### src/rtl/sdram_scheduler.sv
// sdram_scheduler: shares the single-word SDRAM controller command port
// between a write requester and a read requester. It also runs the power-up
// init sequence and inserts periodic auto-refresh. Each command owns a fixed
// time slot, and all outputs are registered.
module sdram_scheduler #(
  parameter int          ASIZE      = 25,
  parameter int          DSIZE      = 16,
  parameter int          INIT_WAIT  = 20000,
  parameter int          REF_PERIOD = 1560,
  parameter int          CMD_SLOT   = 8,
  parameter int          REF_SLOT   = 10,
  parameter int          RD_LAT     = 6,
  parameter logic [12:0] MODE_WORD  = 13'h020
) (
  input  logic               clk,
  input  logic               reset,
  output logic               init_done,
  input  logic               wr_req,
  input  logic [ASIZE-1:0]   wr_addr,
  input  logic [DSIZE-1:0]   wr_data,
  input  logic [DSIZE/8-1:0] wr_dm,
  output logic               wr_gnt,
  input  logic               rd_req,
  input  logic [ASIZE-1:0]   rd_addr,
  output logic               rd_gnt,
  output logic [DSIZE-1:0]   rd_data,
  output logic               rd_valid,
  output logic [2:0]         sdr_cmd,
  output logic [ASIZE-1:0]   sdr_addr,
  output logic [DSIZE-1:0]   sdr_datain,
  output logic [DSIZE/8-1:0] sdr_dm,
  input  logic [DSIZE-1:0]   sdr_dataout
);

  localparam logic [2:0] CMD_NOP       = 3'b000;
  localparam logic [2:0] CMD_READA     = 3'b001;
  localparam logic [2:0] CMD_WRITEA    = 3'b010;
  localparam logic [2:0] CMD_REFRESH   = 3'b011;
  localparam logic [2:0] CMD_PRECHARGE = 3'b100;
  localparam logic [2:0] CMD_LOAD_MODE = 3'b101;

  // One counter serves the init wait and every slot, so size it for the longest.
  localparam int CNT_MAX = (INIT_WAIT > REF_SLOT) ?
                           ((INIT_WAIT > CMD_SLOT) ? INIT_WAIT : CMD_SLOT) :
                           ((REF_SLOT > CMD_SLOT) ? REF_SLOT : CMD_SLOT);
  localparam int CNT_W = $clog2(CNT_MAX + 1);
  localparam int REF_W = $clog2(REF_PERIOD + 1);
  localparam int LAT_W = (RD_LAT < 3) ? 2 : $clog2(RD_LAT + 1);

  localparam logic [CNT_W-1:0] WAIT_END = CNT_W'(INIT_WAIT);
  localparam logic [CNT_W-1:0] REF_END  = CNT_W'(REF_SLOT - 1);
  localparam logic [CNT_W-1:0] CMD_END  = CNT_W'(CMD_SLOT - 1);
  localparam logic [REF_W-1:0] REF_LOAD = REF_W'(REF_PERIOD);
  localparam logic [LAT_W-1:0] LAT_END  = LAT_W'(RD_LAT);

  // PRECHARGE with A10 set closes all banks.
  localparam logic [ASIZE-1:0] PRE_ALL_ADDR = ASIZE'(11'h400);
  localparam logic [ASIZE-1:0] MODE_ADDR    = ASIZE'(MODE_WORD);

  typedef enum logic [2:0] {
    S_WAIT,
    S_PRE,
    S_REF1,
    S_REF2,
    S_LMR,
    S_IDLE,
    S_SLOT
  } state_t;

  state_t           state;
  logic [CNT_W-1:0] cnt;
  logic             slot_ref;
  logic [REF_W-1:0] ref_cnt;
  logic             ref_pending;
  logic             prefer_rd;
  logic             grant_wr;
  logic             grant_rd;
  logic             rd_busy;
  logic [LAT_W-1:0] rd_cnt;

  // Round-robin pick between the two ports; on a tie, the port not served last wins.
  always_comb begin
    grant_wr = 1'b0;
    grant_rd = 1'b0;
    if (wr_req && rd_req) begin
      grant_wr = !prefer_rd;
      grant_rd = prefer_rd;
    end else begin
      grant_wr = wr_req;
      grant_rd = rd_req;
    end
  end

  // Init sequence, slot sequencing, arbitration and refresh timer.
  always_ff @(posedge clk) begin
    if (reset) begin
      state       <= S_WAIT;
      cnt         <= '0;
      slot_ref    <= 1'b0;
      ref_cnt     <= '0;
      ref_pending <= 1'b0;
      prefer_rd   <= 1'b0;
      init_done   <= 1'b0;
      sdr_cmd     <= CMD_NOP;
      sdr_addr    <= '0;
      sdr_datain  <= '0;
      sdr_dm      <= '0;
      wr_gnt      <= 1'b0;
      rd_gnt      <= 1'b0;
    end else begin
      // Commands and grants are single-cycle; address/data stay held.
      sdr_cmd <= CMD_NOP;
      wr_gnt  <= 1'b0;
      rd_gnt  <= 1'b0;

      case (state)
        S_WAIT: begin
          if (cnt == WAIT_END) begin
            state    <= S_PRE;
            cnt      <= '0;
            sdr_cmd  <= CMD_PRECHARGE;
            sdr_addr <= PRE_ALL_ADDR;
          end else begin
            cnt <= cnt + 1'b1;
          end
        end

        S_PRE: begin
          if (cnt == REF_END) begin
            state    <= S_REF1;
            cnt      <= '0;
            sdr_cmd  <= CMD_REFRESH;
            sdr_addr <= '0;
          end else begin
            cnt <= cnt + 1'b1;
          end
        end

        S_REF1: begin
          if (cnt == REF_END) begin
            state    <= S_REF2;
            cnt      <= '0;
            sdr_cmd  <= CMD_REFRESH;
            sdr_addr <= '0;
          end else begin
            cnt <= cnt + 1'b1;
          end
        end

        S_REF2: begin
          if (cnt == REF_END) begin
            state    <= S_LMR;
            cnt      <= '0;
            sdr_cmd  <= CMD_LOAD_MODE;
            sdr_addr <= MODE_ADDR;
          end else begin
            cnt <= cnt + 1'b1;
          end
        end

        S_LMR: begin
          if (cnt == CMD_END) begin
            state     <= S_IDLE;
            cnt       <= '0;
            init_done <= 1'b1;
            ref_cnt   <= REF_LOAD;
          end else begin
            cnt <= cnt + 1'b1;
          end
        end

        S_IDLE: begin
          cnt <= '0;
          if (ref_pending) begin
            state       <= S_SLOT;
            slot_ref    <= 1'b1;
            ref_pending <= 1'b0;
            sdr_cmd     <= CMD_REFRESH;
            sdr_addr    <= '0;
          end else if (grant_wr) begin
            state      <= S_SLOT;
            slot_ref   <= 1'b0;
            prefer_rd  <= 1'b1;
            sdr_cmd    <= CMD_WRITEA;
            sdr_addr   <= wr_addr;
            sdr_datain <= wr_data;
            sdr_dm     <= wr_dm;
            wr_gnt     <= 1'b1;
          end else if (grant_rd) begin
            state     <= S_SLOT;
            slot_ref  <= 1'b0;
            prefer_rd <= 1'b0;
            sdr_cmd   <= CMD_READA;
            sdr_addr  <= rd_addr;
            rd_gnt    <= 1'b1;
          end
        end

        S_SLOT: begin
          if (cnt == (slot_ref ? REF_END : CMD_END)) begin
            state <= S_IDLE;
            cnt   <= '0;
          end else begin
            cnt <= cnt + 1'b1;
          end
        end

        default: begin
          state <= S_WAIT;
          cnt   <= '0;
        end
      endcase

      // Refresh timer sits after the FSM so that a fresh expiry overrides the
      // clear from a refresh issued in the same cycle. The reload replaces the
      // zero the count would otherwise reach, giving exactly REF_PERIOD cycles.
      if (init_done) begin
        if (ref_cnt <= REF_W'(1)) begin
          ref_pending <= 1'b1;
          ref_cnt     <= REF_LOAD;
        end else begin
          ref_cnt <= ref_cnt - 1'b1;
        end
      end
    end
  end

  // Read return: capture controller data RD_LAT cycles after the READA cycle.
  always_ff @(posedge clk) begin
    if (reset) begin
      rd_busy  <= 1'b0;
      rd_cnt   <= '0;
      rd_valid <= 1'b0;
      rd_data  <= '0;
    end else begin
      rd_valid <= 1'b0;
      // rd_gnt is high during the READA cycle, so this edge is latency 1 and the count starts at 2.
      if (rd_gnt) begin
        rd_busy <= 1'b1;
        rd_cnt  <= LAT_W'(2);
      end else if (rd_busy) begin
        if (rd_cnt == LAT_END) begin
          rd_busy  <= 1'b0;
          rd_valid <= 1'b1;
          rd_data  <= sdr_dataout;
        end else begin
          rd_cnt <= rd_cnt + 1'b1;
        end
      end
    end
  end

endmodule

### config.mk
export PLATFORM = asap7
export DESIGN_NAME = sdram_scheduler
export DESIGN_NICKNAME = d
export VERILOG_FILES = /design/src/rtl/sdram_scheduler.sv
export SDC_FILE = /design/constraint.sdc
export NUM_CORES = 1
export LEC_CHECK = 0
export BUFFER_PORTS_ARGS = -buffer_cell BUFx3_ASAP7_75t_R
export CORE_MARGIN = 1
export CORE_UTILIZATION = 55
export CORNER = TC
export CTS_CLUSTER_SIZE = 20
export DETAILED_ROUTE_END_ITERATION = 8
export PLACE_DENSITY = 0.84
export SYNTH_ARGS = -nofsm -noshare
export SYNTH_HDL_FRONTEND = slang
export SYNTH_SLANG_ARGS = --single-unit
### constraint.sdc
# times in ps, capacitances in fF
create_clock -name clk -period 924 [get_ports clk]
set_input_delay 184.8 -clock clk [delete_from_list [all_inputs] [get_ports clk]]
set_output_delay 184.8 -clock clk [all_outputs]
set_load 1 [all_outputs]
Word-level counts from Yosys, hierarchy flattened
Index checks and enable logic that the tools add are counted.
- output and inout port bits: 66
- register bits: 102
- logic and storage cells: 124
- add/sub/neg operators: 3
- equal/unequal tests: 20
- magnitude comparators: 1
- reductions and logical operators: 25
- mux-type cells: 52
- bitwise gates (word level): 5
- operator list (cell ; count):
    25-bit 2-to-1 mux ; 6
    25-bit case mux with 4 select lines ; 1
    15-bit 2-to-1 mux ; 4
    15-bit case mux with 4 select lines ; 1
    11-bit 2-to-1 mux ; 4
    3-bit 2-to-1 mux ; 11
    3-bit case mux with 7 select lines ; 1
    1-bit 2-to-1 mux ; 16
    15-bit by 1-bit adder with 15-bit output (second input constant) ; 1
    15-bit equality test (second input constant) ; 1
    15-bit by 3-bit equality test with 1-bit output (second input constant) ; 1
    15-bit by 4-bit equality test with 1-bit output ; 1
    15-bit by 4-bit equality test with 1-bit output (second input constant) ; 1
    2-bit inequality test (second input constant) ; 7
    3-bit equality test (second input constant) ; 4
    2-bit 2-to-1 mux ; 6
    3-bit case mux with 4 select lines ; 1
    11-bit by 1-bit less-or-equal comparator with 1-bit output (second input constant) ; 1
    11-bit by 1-bit subtractor with 11-bit output (second input constant) ; 1
    2-bit AND reduction ; 5
    3-bit AND reduction ; 3
    3-bit OR reduction ; 3
    2-bit nonzero test ; 4
    7-bit AND reduction ; 1
    other kinds (15) ; 21

Longest topological paths before layout
Gate-level depths: netlist of the first run.
- depth after elaboration: 6
- mapped depth: 8
- depth with buffers taken out: 6

Worst setup path before layout of the first run
No wires, ideal clock.
- path kind: input -> register
- start: in rd_req
- end: reg prefer_rd
- setup time: 20.7 ps
- path buffers: 2
- setup slack: 544.8 ps
- stages: 7
- arrival time: 358.5 ps
- path through: INVx1 -> OAI21x1 -> OR3x1 -> BUFx2 -> BUFx2 -> OA21x2 -> NOR2x1
- longest elaborated chain between the ends: 4
- ends and longest elaborated chain (element ; line ; source):
    from (decl) ; 23 ; input logic rd_req,
    1-bit logical AND ; 85 ; if (wr_req && rd_req) begin
    1-bit 2-to-1 mux ; 85 ;
    2-bit nonzero test (no line) ; -- ;
    3-bit AND reduction (no line) ; -- ;
    to (signal assigned) ; 102 ; prefer_rd <= 1'b0;
    to (signal assigned) ; 183 ; prefer_rd <= 1'b1;
    to (signal assigned) ; 192 ; prefer_rd <= 1'b0;
    to (decl) ; 75 ; logic prefer_rd;
Several ways; a longest one is shown, not always the timed one.
A chain may end at the register's enable or synchronous reset.

Worst setup path after layout of the first run
- start: in rd_req
- end: reg sdr_datain[8]
- longest elaborated chain between the ends: 3
- ends and longest elaborated chain (element ; line ; source):
    1-bit logical AND ; 85 ;
    1-bit 2-to-1 mux ; 85 ;
    3-bit AND reduction (no line) ; -- ;
    to (signal assigned) ; 186 ; sdr_datain <= wr_data;
    to (decl) ; 30 ; output logic [DSIZE-1:0] sdr_datain,
Every way passes these cells.

==> results of run 1 <==
critical path, cell delays in order:
cell and delay (ps):
BUFx3_ASAP7_75t_R 15, INVx1_ASAP7_75t_R 13, OAI21x1_ASAP7_75t_R 84, OR3x1_ASAP7_75t_R 39
BUFx3_ASAP7_75t_R 52, NAND2x1_ASAP7_75t_R 17, OA211x2_ASAP7_75t_R 39
flip-flops by register name, indices dropped and copies added (netlist names):
signal       count
sdr_addr        25
rd_data         16
ref_cnt         11
slot_ref         1
rd_busy          1
prefer_rd        1
rd_valid         1
cnt             15
sdr_cmd          3
ref_pending      1
rd_cnt           3
init_done        1
state            3
rd_gnt           1
sdr_dm           2
wr_gnt           1
sdr_datain      16
cell usage after synthesis, types with 4 or more instances:
library cell / n
NAND2x1_ASAP7_75t_R: 73
INVx1_ASAP7_75t_R: 81
AND3x1_ASAP7_75t_R: 42
NOR2x1_ASAP7_75t_R: 18
BUFx3_ASAP7_75t_R: 7
XOR2x2_ASAP7_75t_R: 4
OR5x1_ASAP7_75t_R: 4
XNOR2x2_ASAP7_75t_R: 6
OA21x2_ASAP7_75t_R: 12
OR3x1_ASAP7_75t_R: 13
OA211x2_ASAP7_75t_R: 40
AND2x2_ASAP7_75t_R: 42
AND4x1_ASAP7_75t_R: 9
AO21x1_ASAP7_75t_R: 64
BUFx2_ASAP7_75t_R: 28
OAI21x1_ASAP7_75t_R: 8
DFFHQNx1_ASAP7_75t_R: 102
AOI21x1_ASAP7_75t_R: 8
AND5x1_ASAP7_75t_R: 4
cells by family after synthesis:
family                 Yosys count  share of synthesized area
flip-flops                     102                     0.4134
buffers and inverters          118                    0.08977
AND/OR/NAND/NOR                215                     0.2719
AO/OA/AOI/OAI                  139                     0.2002
XOR/XNOR                        11                    0.02472
metal layers:
layer	GRT usage	up-vias	routed length (µm)
M3	0.1833	334	652
M1	-	2194	-
M6	0	0	0
M4	0.03173	115	123
M5	0.05128	0	109
M7	0	-	0
M2	0.2076	2700	528
area by class of cell:
class,instances,share of cell area
inverter,81,0.04083
timing repair buffer,155,0.1556
tap,84,0.02811
sequential,102,0.3414
clock inverter,3,0.005689
clock buffer,13,0.01807
multi-input combinational,365,0.4103
per-stage QoR:
stage	total power, mW	utilization	hold WS (ps)	instances	worst slack [ps]
finish	0.3832	0.6743	54.48	803	524.4
detailed placement	0.3119	0.6583	59.33	787	456.5
CTS	0.3845	0.6743	54.99	803	530.9
global placement	0.3100	0.6583	59.44	787	461.1
global route	0.3961	0.6743	58.00	803	522.1
floorplan	0.2894	-	57.09	585	544.8
worst paths after layout:
check | end | slack, ps
hold reg to reg | rd_busy | 54
setup reg to reg | sdr_addr[7] | 547
setup / recovery | sdr_datain[8] | 524
hold / removal | rd_busy | 54
power groups by stage:
stage	registers [mW]	clock network [mW]	logic, mW
2_1_floorplan	0.163	0	0.127
3_3_place_gp	0.169	0	0.141
3_5_place_dp	0.169	0	0.143
4_1_cts	0.163	0.0780	0.143
5_1_grt	0.164	0.0813	0.151
6_report	0.163	0.0769	0.143
==> impl_metrics.xml, run 1 <==
<?xml version="1.0" encoding="UTF-8"?>
<metrics>
  <group name="final_layout">
    <metric name="antenna_cells_inserted" unit="">0</metric>
    <metric name="mostFrequentLayoutCell" unit="">BUFx3_ASAP7_75t_R</metric>
    <metric name="layout.area.seq" unit="µm²">29.74</metric>
    <metric name="multi_input_comb_area" unit="µm²">35.75</metric>
    <metric name="design_area" unit="µm²">87.13</metric>
    <metric name="num-fill-cells" unit="">680</metric>
    <metric name="post_route_cells_drive_above_1_share" unit="">0.3880</metric>
    <metric name="most-common-layout-cells" unit="">BUFx3_ASAP7_75t_R, DFFHQNx1_ASAP7_75t_R, INVx1_ASAP7_75t_R</metric>
    <metric name="finish.net_count" unit="">802</metric>
    <metric name="area_growth_syn_to_layout" unit="%">21.09</metric>
  </group>
  <group name="logic_synthesis">
    <metric name="synthDominantCellAreaShare" unit="">0.4134</metric>
    <metric name="synth_sequential_area_ratio" unit="">0.4134</metric>
    <metric name="synth.avg_cell_area" unit="µm²">0.1230</metric>
    <metric name="post_synth_inst_count" unit="">585</metric>
    <metric name="syn_nets" unit="">673</metric>
    <metric name="synth_cell_type_count" unit="">32</metric>
    <metric name="mappedNetlistArea" unit="µm²">71.95</metric>
    <metric name="ys_top_cells_by_area" unit="">DFFHQNx1_ASAP7_75t_R, NAND2x1_ASAP7_75t_R, AO21x1_ASAP7_75t_R</metric>
    <metric name="synth_seq_cells" unit="">102</metric>
    <metric name="yosys_warnings" unit="">1</metric>
    <metric name="postSynth.topFlopCell" unit="">DFFHQNx1_ASAP7_75t_R</metric>
    <metric name="synth.largest_area_cell" unit="">DFFHQNx1_ASAP7_75t_R</metric>
    <metric name="async_reset_ff_frac" unit="">0</metric>
  </group>
  <group name="power_and_ir_drop">
    <metric name="power.clock.fraction" unit="">0.201</metric>
    <metric name="net_switching_share_of_the_total_power" unit="">0.3253</metric>
    <metric name="power.internal" unit="µW">258.5</metric>
    <metric name="vdd_ir_drop_max" unit="mV">2.121</metric>
    <metric name="comb_power_share" unit="">0.373</metric>
    <metric name="p_seq_frac" unit="">0.426</metric>
    <metric name="switching_power_of_the_nets" unit="µW">124.6</metric>
    <metric name="p_leak" unit="nW">87.83</metric>
    <metric name="pwr_density" unit="mW/mm²">4398</metric>
  </group>
  <group name="critical_path">
    <metric name="critical_path_required" unit="ps">985</metric>
    <metric name="crit_path_max_fanout" unit="">38</metric>
    <metric name="worstSetupStartpointType" unit="">input pin</metric>
    <metric name="setup.worst_path.start" unit="">rd_req</metric>
    <metric name="timing.setup.critical_path_class" unit="">input pin to flip-flop</metric>
    <metric name="critPathArrivalTime" unit="ps">461</metric>
    <metric name="end_kind" unit="">flip-flop</metric>
    <metric name="worstRegToRegCells" unit="">7</metric>
    <metric name="worstReg2RegStart" unit="">cnt[9]</metric>
  </group>
  <group name="clock_network">
    <metric name="cts_hold_buffers" unit="">0</metric>
    <metric name="clockBufferDepth" unit="">2</metric>
    <metric name="clock-sinks" unit="">102</metric>
    <metric name="cts_post_setup_buffers_inserted" unit="">0</metric>
    <metric name="tritoncts_buffers" unit="">9</metric>
    <metric name="path_clk_slew" unit="ps">30</metric>
    <metric name="root_buffer" unit="">BUFx4_ASAP7_75t_R</metric>
    <metric name="clock_tree.htree_level_count" unit="">3</metric>
    <metric name="post_cts.resized_instances" unit="">0</metric>
    <metric name="cts_tree" unit="">built</metric>
    <metric name="clk-insertion-delay-late" unit="ps">68</metric>
  </group>
  <group name="floorplanning">
    <metric name="count_of_boundary_i_o_pins" unit="">154</metric>
    <metric name="die_y" unit="µm">13.44</metric>
    <metric name="fp.dieArea" unit="µm²">180.6</metric>
    <metric name="core-area" unit="µm²">129.2</metric>
    <metric name="floorplan.die.width" unit="µm">13.44</metric>
    <metric name="num_rows" unit="">42</metric>
    <metric name="initial_utilization" unit="">0.5569</metric>
  </group>
  <group name="global_route">
    <metric name="global_route.overflow_total" unit="">0</metric>
    <metric name="first_global_vias" unit="">5221</metric>
    <metric name="pin_count_of_the_biggest_net_entering_global_routing" unit="">71</metric>
    <metric name="gr-usage-all-layers" unit="">0.09618</metric>
    <metric name="global_route_wire_length_before_repair" unit="mm">2.279</metric>
  </group>
  <group name="placement">
    <metric name="dpl-instance-area" unit="µm²">85.06</metric>
    <metric name="gp_congestion" unit="">0.5499</metric>
    <metric name="dpl.hpwl" unit="mm">1.070</metric>
    <metric name="io_buffer_count" unit="">153</metric>
  </group>
  <group name="drt">
    <metric name="detail_route.first_pass.iterations" unit="">3</metric>
    <metric name="drt-vias-per-instance" unit="">6.654</metric>
    <metric name="route.detailed.wl_per_inst" unit="µm">1.760</metric>
    <metric name="postRouteWirelength" unit="mm">1.413</metric>
    <metric name="route.antenna.remaining_nets" unit="">0</metric>
    <metric name="drt_first_iter_violations" unit="">126</metric>
    <metric name="routed-via-count" unit="">5343</metric>
    <metric name="drcViolationCount" unit="">0</metric>
  </group>
  <group name="hold_path">
    <metric name="timing.hold.worst.class" unit="">flip-flop to flip-flop</metric>
    <metric name="min_from" unit="">rd_gnt</metric>
    <metric name="hold_depth" unit="">1</metric>
  </group>
  <group name="timing">
    <metric name="tns" unit="ps">0</metric>
    <metric name="final.setup_skew" unit="ps">5.305</metric>
    <metric name="fmax" unit="GHz">2.502</metric>
    <metric name="final_min_period_over_clock_period" unit="">0.4325</metric>
    <metric name="maxSlewViolCount" unit="">0</metric>
    <metric name="worst_slew_pin_slew" unit="ps">268.0</metric>
    <metric name="hold_violations" unit="">0</metric>
    <metric name="post-route-min-period" unit="ps">399.6</metric>
    <metric name="rsz0062_at_grt" unit="">no</metric>
    <metric name="max_slew_margin" unit="">0.1626</metric>
    <metric name="setup_violations" unit="">0</metric>
  </group>
  <group name="outcome">
    <metric name="outcome" unit="">finished clean</metric>
  </group>
  <group name="job">
    <metric name="drv.max_cap_violation_count" unit="">0</metric>
  </group>
</metrics>
No activity file was read; power rests on OpenSTA's default activity.
==> inputs of run 2 (changes only) <==
--- a/config.mk
+++ b/config.mk
@@ -7,11 +7,11 @@
 export LEC_CHECK = 0
 export BUFFER_PORTS_ARGS = -buffer_cell BUFx3_ASAP7_75t_R
 export CORE_MARGIN = 1
-export CORE_UTILIZATION = 55
+export CORE_UTILIZATION = 54
 export CORNER = TC
 export CTS_CLUSTER_SIZE = 20
 export DETAILED_ROUTE_END_ITERATION = 8
-export PLACE_DENSITY = 0.84
+export PLACE_DENSITY = 0.82
 export SYNTH_ARGS = -nofsm -noshare
 export SYNTH_HDL_FRONTEND = slang
 export SYNTH_SLANG_ARGS = --single-unit
==> constraint.sdc (replaced) <==
# times in ps, capacitances in fF
create_clock -name clk -period 420 [get_ports clk]
set_input_delay 84 -clock clk [delete_from_list [all_inputs] [get_ports clk]]
set_output_delay 84 -clock clk [all_outputs]
set_load 1 [all_outputs]
==> run 2 against run 1 <==
Clock skew about the same. Hold slack got worse by 13 ps. Setup slack got worse by 460 ps. Cell count increased by 0.62%. Highest routed layer unchanged. Routed wire length increased by 0.50%.
==> impl_metrics.xml, run 2 (same netlist as run 1, synthesis figures left out) <==
<?xml version="1.0" encoding="UTF-8"?>
<metrics>
  <group name="outcome">
    <metric name="outcome" unit="">finished clean</metric>
  </group>
  <group name="final_layout">
    <metric name="number_of_flip_flops_in_the_largest_register" unit="">25</metric>
    <metric name="mostFrequentLayoutCell" unit="">BUFx3_ASAP7_75t_R</metric>
    <metric name="largestRegisters" unit="">sdr_addr (25), rd_data (16), sdr_datain (16)</metric>
    <metric name="post_route_cells_drive_above_1_share" unit="">0.3923</metric>
    <metric name="largest-register" unit="">sdr_addr</metric>
    <metric name="design_area" unit="µm²">87.20</metric>
    <metric name="antenna_cells_inserted" unit="">0</metric>
    <metric name="finish.net_count" unit="">807</metric>
    <metric name="area_growth_syn_to_layout" unit="%">21.20</metric>
    <metric name="most-common-layout-cells" unit="">BUFx3_ASAP7_75t_R, DFFHQNx1_ASAP7_75t_R, INVx1_ASAP7_75t_R</metric>
    <metric name="final-instance-count-excl-fill" unit="">808</metric>
    <metric name="num-fill-cells" unit="">693</metric>
  </group>
  <group name="timing">
    <metric name="post-route-min-period" unit="ps">354.5</metric>
    <metric name="final.setup_skew" unit="ps">5.298</metric>
    <metric name="setup_violations" unit="">0</metric>
    <metric name="worst_slew_pin_slew" unit="ps">152.1</metric>
    <metric name="hold_violations" unit="">0</metric>
    <metric name="final_min_period_over_clock_period" unit="">0.8440</metric>
    <metric name="max_slew_margin" unit="">0.5248</metric>
    <metric name="tns" unit="ps">0</metric>
    <metric name="rsz0062_at_grt" unit="">no</metric>
    <metric name="fmax" unit="GHz">2.821</metric>
    <metric name="maxSlewViolCount" unit="">0</metric>
  </group>
  <group name="critical_path">
    <metric name="critPathArrivalTime" unit="ps">409</metric>
    <metric name="timing.critical_path.slowest_stage_cell" unit="">DFFHQNx1_ASAP7_75t_R</metric>
    <metric name="critical_path_required" unit="ps">474</metric>
    <metric name="worstSetupStartpointType" unit="">flip-flop</metric>
    <metric name="family_with_the_most_delay_on_the_worst_path" unit="">simple AND/OR/NAND/NOR gates</metric>
    <metric name="bufs_and_invs_on_worst_path" unit="">1</metric>
    <metric name="worstReg2RegStart" unit="">cnt[9]</metric>
    <metric name="cp_common_cell" unit="">OR3x1_ASAP7_75t_R</metric>
    <metric name="critical_path_cell_sequence" unit="">OR3x1, OR5x1, OA21x2, OR3x1, BUFx6f, NAND2x1, AND3x1</metric>
    <metric name="end_kind" unit="">flip-flop</metric>
    <metric name="timing.setup.critical_path_class" unit="">flip-flop to flip-flop</metric>
    <metric name="crit_path_max_fanout" unit="">50</metric>
    <metric name="max_stage_delay" unit="ps">78</metric>
    <metric name="setup.worst_path.start" unit="">cnt[9]</metric>
  </group>
  <group name="drt">
    <metric name="wl_m3" unit="µm">683</metric>
    <metric name="route.antenna.remaining_nets" unit="">0</metric>
    <metric name="detail_route.first_pass.iterations" unit="">4</metric>
    <metric name="wl_m2" unit="µm">509</metric>
    <metric name="route.detailed.wl_per_inst" unit="µm">1.757</metric>
    <metric name="drcViolationCount" unit="">0</metric>
    <metric name="drt_first_iter_violations" unit="">84</metric>
    <metric name="routed-via-count" unit="">5437</metric>
    <metric name="drt-vias-per-instance" unit="">6.729</metric>
    <metric name="m4RoutedLength" unit="µm">125</metric>
    <metric name="postRouteWirelength" unit="mm">1.420</metric>
    <metric name="route.top_layer_used" unit="">M5</metric>
  </group>
  <group name="power_and_ir_drop">
    <metric name="pwr_density" unit="mW/mm²">9488</metric>
    <metric name="vdd_ir_drop_max" unit="mV">4.678</metric>
    <metric name="p_leak" unit="nW">88.27</metric>
    <metric name="finalPower" unit="µW">827.3</metric>
  </group>
  <group name="global_route">
    <metric name="pin_count_of_the_biggest_net_entering_global_routing" unit="">51</metric>
    <metric name="global_route.overflow_total" unit="">0</metric>
    <metric name="gr-usage-all-layers" unit="">0.09540</metric>
    <metric name="global_route_wire_length_before_repair" unit="mm">2.292</metric>
    <metric name="first_global_vias" unit="">5162</metric>
  </group>
  <group name="clock_network">
    <metric name="cts_hold_buffers" unit="">0</metric>
    <metric name="clock-sinks" unit="">102</metric>
    <metric name="root_buffer" unit="">BUFx4_ASAP7_75t_R</metric>
    <metric name="tritoncts_buffers" unit="">9</metric>
    <metric name="cts_post_setup_buffers_inserted" unit="">0</metric>
    <metric name="post_cts.resized_instances" unit="">0</metric>
    <metric name="path_clk_slew" unit="ps">31</metric>
    <metric name="clock_tree.htree_level_count" unit="">3</metric>
    <metric name="cts_tree" unit="">built</metric>
    <metric name="clockBufferDepth" unit="">2</metric>
    <metric name="clk-insertion-delay-late" unit="ps">67</metric>
  </group>
  <group name="floorplanning">
    <metric name="num_rows" unit="">42</metric>
    <metric name="fp.dieArea" unit="µm²">183.4</metric>
    <metric name="core-area" unit="µm²">130.4</metric>
    <metric name="count_of_boundary_i_o_pins" unit="">154</metric>
    <metric name="floorplan.die.width" unit="µm">13.54</metric>
    <metric name="initial_utilization" unit="">0.5516</metric>
    <metric name="die_y" unit="µm">13.54</metric>
  </group>
  <group name="job">
    <metric name="drv.max_cap_violation_count" unit="">0</metric>
  </group>
  <group name="placement">
    <metric name="gp_congestion" unit="">0.5646</metric>
    <metric name="dpl-instance-area" unit="µm²">85.61</metric>
    <metric name="io_buffer_count" unit="">153</metric>
    <metric name="place.detailed.instances" unit="">792</metric>
    <metric name="dpl.hpwl" unit="mm">1.077</metric>
  </group>
  <group name="hold_path">
    <metric name="min_from" unit="">wr_data[14]</metric>
    <metric name="timing.hold.worst.class" unit="">input pin to flip-flop</metric>
  </group>
</metrics>
## run 2: final timing paths
kind	end	slack, ps	cells after the start
worst max register to register	sdr_addr[2]	66	7
worst min register to register	rd_busy	59	1
worst max-delay path	sdr_addr[2]	66	7
worst min-delay path	sdr_datain[14]	42	2
## run 2: metal layers
layer  track usage  up-vias
M2          0.2005     2772
M6               0        0
M4         0.03599      120
M1               -     2204
M5         0.04178        0
M3          0.1899      341
M7               0        -
## run 2: power by group
group          switching, mW  total [mW]  internal (mW)
registers             0.0245       0.357          0.333
logic                  0.156       0.320          0.163
clock network         0.0958       0.151         0.0550
## run 2: area by class of cell
type	count	area, µm²	share of cell area
Inverter	81	3.558	0.04080
Timing Repair Buffer	160	14.11	0.1618
Tap cell	84	2.449	0.02809
Multi-Input combinational cell	365	35.75	0.4100
Sequential cell	102	29.74	0.3411
Clock buffer	12	1.225	0.01404
Clock inverter	4	0.3645	0.004180
## run 2: metrics by stage
step                  util  setup slack [ps]  hold slack (ps)
floorplan                -             100.9            57.09
global placement    0.6564             87.10            60.47
detailed placement  0.6564             79.97            60.34
CTS                 0.6686             79.73            41.50
global route        0.6686             61.11            36.90
finish              0.6686             65.53            41.85
==> inputs of run 3 (changes only) <==
--- a/config.mk
+++ b/config.mk
@@ -5,13 +5,14 @@
 export SDC_FILE = /design/constraint.sdc
 export NUM_CORES = 1
 export LEC_CHECK = 0
+export ABC_AREA = 1
 export BUFFER_PORTS_ARGS = -buffer_cell BUFx3_ASAP7_75t_R
 export CORE_MARGIN = 1
-export CORE_UTILIZATION = 54
+export CORE_UTILIZATION = 49
 export CORNER = TC
 export CTS_CLUSTER_SIZE = 20
 export DETAILED_ROUTE_END_ITERATION = 8
-export PLACE_DENSITY = 0.82
+export PLACE_DENSITY = 0.78
 export SYNTH_ARGS = -nofsm -noshare
 export SYNTH_HDL_FRONTEND = slang
 export SYNTH_SLANG_ARGS = --single-unit
==> constraint.sdc (replaced) <==
# times in ps, capacitances in fF
create_clock -name clk -period 290 [get_ports clk]
set_input_delay 58 -clock clk [delete_from_list [all_inputs] [get_ports clk]]
set_output_delay 58 -clock clk [all_outputs]
set_load 1 [all_outputs]
==> run 3 against run 2 <==
Global-route usage decreased by 0.56 points. Routed wire length up 13%. Hold slack got worse by 35 ps. Count of clock-buffer cells in the layout unchanged. First-iteration DRC count grew 64%. Combinational power up 59%. Non-clock buffer count is 27 higher. Area after synthesis rose by 9.8%. Setup slack lost 61 ps. Largest power group is now combinational cells. Sequential power is 38% higher. Utilization shrank 4.7 points. Flip-flop and latch count is the same.
==> impl_metrics.xml, run 3 <==
<?xml version="1.0" encoding="UTF-8"?>
<metrics>
  <group name="critical_path">
    <metric name="timing.setup.critical_path_class" unit="">flip-flop to flip-flop</metric>
    <metric name="critical_path_required" unit="ps">347</metric>
    <metric name="critPathArrivalTime" unit="ps">342</metric>
    <metric name="worstSetupStartpointType" unit="">flip-flop</metric>
    <metric name="r2r_slack" unit="ps">5</metric>
    <metric name="end_kind" unit="">flip-flop</metric>
    <metric name="crit_path_max_fanout" unit="">28</metric>
    <metric name="setup.worst_path.start" unit="">cnt[0]</metric>
    <metric name="worstReg2RegStart" unit="">cnt[0]</metric>
  </group>
  <group name="timing">
    <metric name="hold_violations" unit="">0</metric>
    <metric name="maxSlewViolCount" unit="">0</metric>
    <metric name="tns" unit="ps">0</metric>
    <metric name="setup_violations" unit="">0</metric>
    <metric name="final_min_period_over_clock_period" unit="">0.9841</metric>
    <metric name="rsz0062_at_grt" unit="">yes</metric>
    <metric name="fmax" unit="GHz">3.504</metric>
    <metric name="post-route-min-period" unit="ps">285.4</metric>
    <metric name="final.setup_skew" unit="ps">5.636</metric>
    <metric name="worst_slew_pin_slew" unit="ps">117.4</metric>
    <metric name="max_slew_margin" unit="">0.6332</metric>
    <metric name="timing.final.ws_setup" unit="ps">4.623</metric>
  </group>
  <group name="drt">
    <metric name="route.detailed.wl_per_inst" unit="µm">1.776</metric>
    <metric name="postRouteWirelength" unit="mm">1.609</metric>
    <metric name="wl_m2" unit="µm">578</metric>
    <metric name="m4RoutedLength" unit="µm">143</metric>
    <metric name="route.antenna.remaining_nets" unit="">0</metric>
    <metric name="route.top_layer_used" unit="">M5</metric>
    <metric name="routed-via-count" unit="">5953</metric>
    <metric name="drcViolationCount" unit="">0</metric>
    <metric name="drt-vias-per-instance" unit="">6.571</metric>
    <metric name="drt_first_iter_violations" unit="">138</metric>
    <metric name="wl_m3" unit="µm">771</metric>
    <metric name="detail_route.first_pass.iterations" unit="">3</metric>
  </group>
  <group name="job">
    <metric name="drv.max_cap_violation_count" unit="">0</metric>
  </group>
  <group name="final_layout">
    <metric name="layout.area.seq" unit="µm²">29.76</metric>
    <metric name="num-fill-cells" unit="">813</metric>
    <metric name="number_of_flip_flops_in_the_largest_register" unit="">25</metric>
    <metric name="largest-register" unit="">sdr_addr</metric>
    <metric name="design_area" unit="µm²">97.53</metric>
    <metric name="most-common-layout-cells" unit="">BUFx3_ASAP7_75t_R, OA21x2_ASAP7_75t_R, INVx1_ASAP7_75t_R</metric>
    <metric name="area_growth_syn_to_layout" unit="%">23.41</metric>
    <metric name="finish.net_count" unit="">897</metric>
    <metric name="multi_input_comb_area" unit="µm²">41.49</metric>
    <metric name="mostFrequentLayoutCell" unit="">BUFx3_ASAP7_75t_R</metric>
    <metric name="antenna_cells_inserted" unit="">0</metric>
    <metric name="post_route_cells_drive_above_1_share" unit="">0.4730</metric>
    <metric name="largestRegisters" unit="">sdr_addr (25), rd_data (16), sdr_datain (16)</metric>
  </group>
  <group name="power_and_ir_drop">
    <metric name="p_leak" unit="nW">107.3</metric>
    <metric name="vdd_ir_drop_max" unit="mV">6.248</metric>
    <metric name="pwr_density" unit="mW/mm²">13020</metric>
  </group>
  <group name="logic_synthesis">
    <metric name="mappedNetlistArea" unit="µm²">79.02</metric>
    <metric name="yosys_warnings" unit="">1</metric>
    <metric name="yosysMostFrequentCell" unit="">OA21x2_ASAP7_75t_R</metric>
    <metric name="synth_seq_cells" unit="">102</metric>
    <metric name="ys_top_cells_by_area" unit="">DFFHQNx1_ASAP7_75t_R, OA21x2_ASAP7_75t_R, AOI21x1_ASAP7_75t_R</metric>
    <metric name="synth_cell_type_count" unit="">27</metric>
    <metric name="postSynth.topFlopCell" unit="">DFFHQNx1_ASAP7_75t_R</metric>
    <metric name="syn_nets" unit="">737</metric>
    <metric name="post_synth_xor_area_fraction" unit="">0.02232</metric>
    <metric name="synthAdderAreaFrac" unit="">0</metric>
    <metric name="synth-simple-area-share" unit="">0.2264</metric>
    <metric name="post_synth_inst_count" unit="">649</metric>
    <metric name="post_synth_most_frequent_cells" unit="">OA21x2_ASAP7_75t_R, INVx1_ASAP7_75t_R, DFFHQNx1_ASAP7_75t_R</metric>
    <metric name="synth_comb_area_leader" unit="">compound AO/OA/AOI/OAI gates</metric>
    <metric name="synth.avg_cell_area" unit="µm²">0.1218</metric>
    <metric name="synth_compound_area_frac" unit="">0.2755</metric>
    <metric name="synth.largest_area_cell" unit="">DFFHQNx1_ASAP7_75t_R</metric>
    <metric name="synthDominantCellAreaShare" unit="">0.3764</metric>
    <metric name="async_reset_ff_frac" unit="">0</metric>
    <metric name="synth_sequential_area_ratio" unit="">0.3764</metric>
  </group>
  <group name="clock_network">
    <metric name="clk-insertion-delay-late" unit="ps">68</metric>
    <metric name="clockBufferDepth" unit="">2</metric>
    <metric name="tritoncts_buffers" unit="">9</metric>
    <metric name="clock-sinks" unit="">102</metric>
    <metric name="path_clk_slew" unit="ps">32</metric>
    <metric name="root_buffer" unit="">BUFx4_ASAP7_75t_R</metric>
    <metric name="cts_tree" unit="">built</metric>
    <metric name="cts_hold_buffers" unit="">0</metric>
    <metric name="clock_tree.htree_level_count" unit="">3</metric>
  </group>
  <group name="outcome">
    <metric name="outcome" unit="">finished clean</metric>
  </group>
  <group name="hold_path">
    <metric name="timing.hold.worst.class" unit="">input pin to flip-flop</metric>
    <metric name="min_from" unit="">wr_data[9]</metric>
  </group>
  <group name="floorplanning">
    <metric name="initial_utilization" unit="">0.5035</metric>
    <metric name="num_rows" unit="">46</metric>
    <metric name="count_of_boundary_i_o_pins" unit="">154</metric>
    <metric name="floorplan.die.width" unit="µm">14.70</metric>
    <metric name="die_y" unit="µm">14.70</metric>
    <metric name="core-area" unit="µm²">156.9</metric>
    <metric name="fp.dieArea" unit="µm²">216.1</metric>
  </group>
  <group name="global_route">
    <metric name="global_route_wire_length_before_repair" unit="mm">2.530</metric>
    <metric name="gr-usage-all-layers" unit="">0.08976</metric>
    <metric name="global_route.overflow_total" unit="">0</metric>
    <metric name="pin_count_of_the_biggest_net_entering_global_routing" unit="">29</metric>
    <metric name="first_global_vias" unit="">5824</metric>
  </group>
  <group name="placement">
    <metric name="gp_congestion" unit="">0.5771</metric>
    <metric name="io_buffer_count" unit="">153</metric>
    <metric name="place_worst_setup_slack" unit="ps">0.006162</metric>
    <metric name="dpl.hpwl" unit="mm">1.238</metric>
    <metric name="dpl-instance-area" unit="µm²">94.78</metric>
  </group>
</metrics>
==> run 3: cell types whose count changed after synthesis, sizes merged, moves of 5 or more <==
cell,change
AND2,-18
INV,+24
AND4,-8
NAND2,-40
AO21,-41
NOR2,+28
AOI21,+36
NAND3,+5
NOR3,+7
OA21,+105
OA211,-23
OR3,-10
OR4,+15
==> run 3: worst max-delay path, cell delays in order (launching register included) <==
cell and delay [ps]:
DFFHQNx1_ASAP7_75t_R 76, AND2x2_ASAP7_75t_R 30, NAND2x1_ASAP7_75t_R 10, NOR2x1_ASAP7_75t_R 19, AOI21x1_ASAP7_75t_R 23, NOR2x2_ASAP7_75t_R 22
BUFx10_ASAP7_75t_R 35, AND3x1_ASAP7_75t_R 30, OA21x2_ASAP7_75t_R 22
==> run 3: report_power, final <==
| group | internal, mW | total (mW) | switching [mW] |
|---|---|---|---|
| combinational | 0.242 | 0.510 | 0.268 |
| clock | 0.119 | 0.268 | 0.148 |
| sequential | 0.465 | 0.492 | 0.0270 |
==> run 3: cells by family (layout without fill, tap and decap cells) <==
group	count (synthesis)	after routing
AOI/OAI and AO/OA	207	207
xor gates and xnor gates	11	11
buffers and inverters	143	308
and+or+nand+nor	186	186
DFF	102	102
==> run 3: routing by layer <==
metal / global-route usage / vias to the layer above
M1: - / 2449
M2: 0.1891 / 3103
M3: 0.1812 / 286
M4: 0.02308 / 115
M5: 0.04519 / 0
M6: 0 / 0
M7: 0 / -
==> run 3: area by class of cell <==
class | count | area share
Multi-Input combinational cell | 404 | 0.4255
Sequential cell | 102 | 0.3051
Timing Repair Buffer | 187 | 0.1731
Inverter | 105 | 0.04754
Tap cell | 92 | 0.02751
Clock buffer | 12 | 0.01719
Clock inverter | 4 | 0.004036
==> run 3: repair_timing <==
| item | CTS | global route |
|---|---|---|
| setup buffers | 0 | 6 |
| setup endpoints to repair | 0 | 44 |
| resized for setup | 0 | 4 |
==> run 3: path summary, 6_finish.rpt <==
path,to,cells after the start
max,sdr_addr[19],8
min,sdr_datain[9],2
max reg2reg,sdr_addr[19],8
min reg2reg,ref_cnt[9],2
==> run 3: metrics by stage <==
step	cells	hold slack [ps]	power, mW	utilization
4_1_cts	900	4.838	1.263	0.6172
6_report	906	6.896	1.270	0.6214
3_5_place_dp	884	65.38	1.011	0.6040
2_1_floorplan	649	63.17	0.9290	-
5_1_grt	906	0.9394	1.307	0.6214
3_3_place_gp	884	66.33	1.004	0.6040
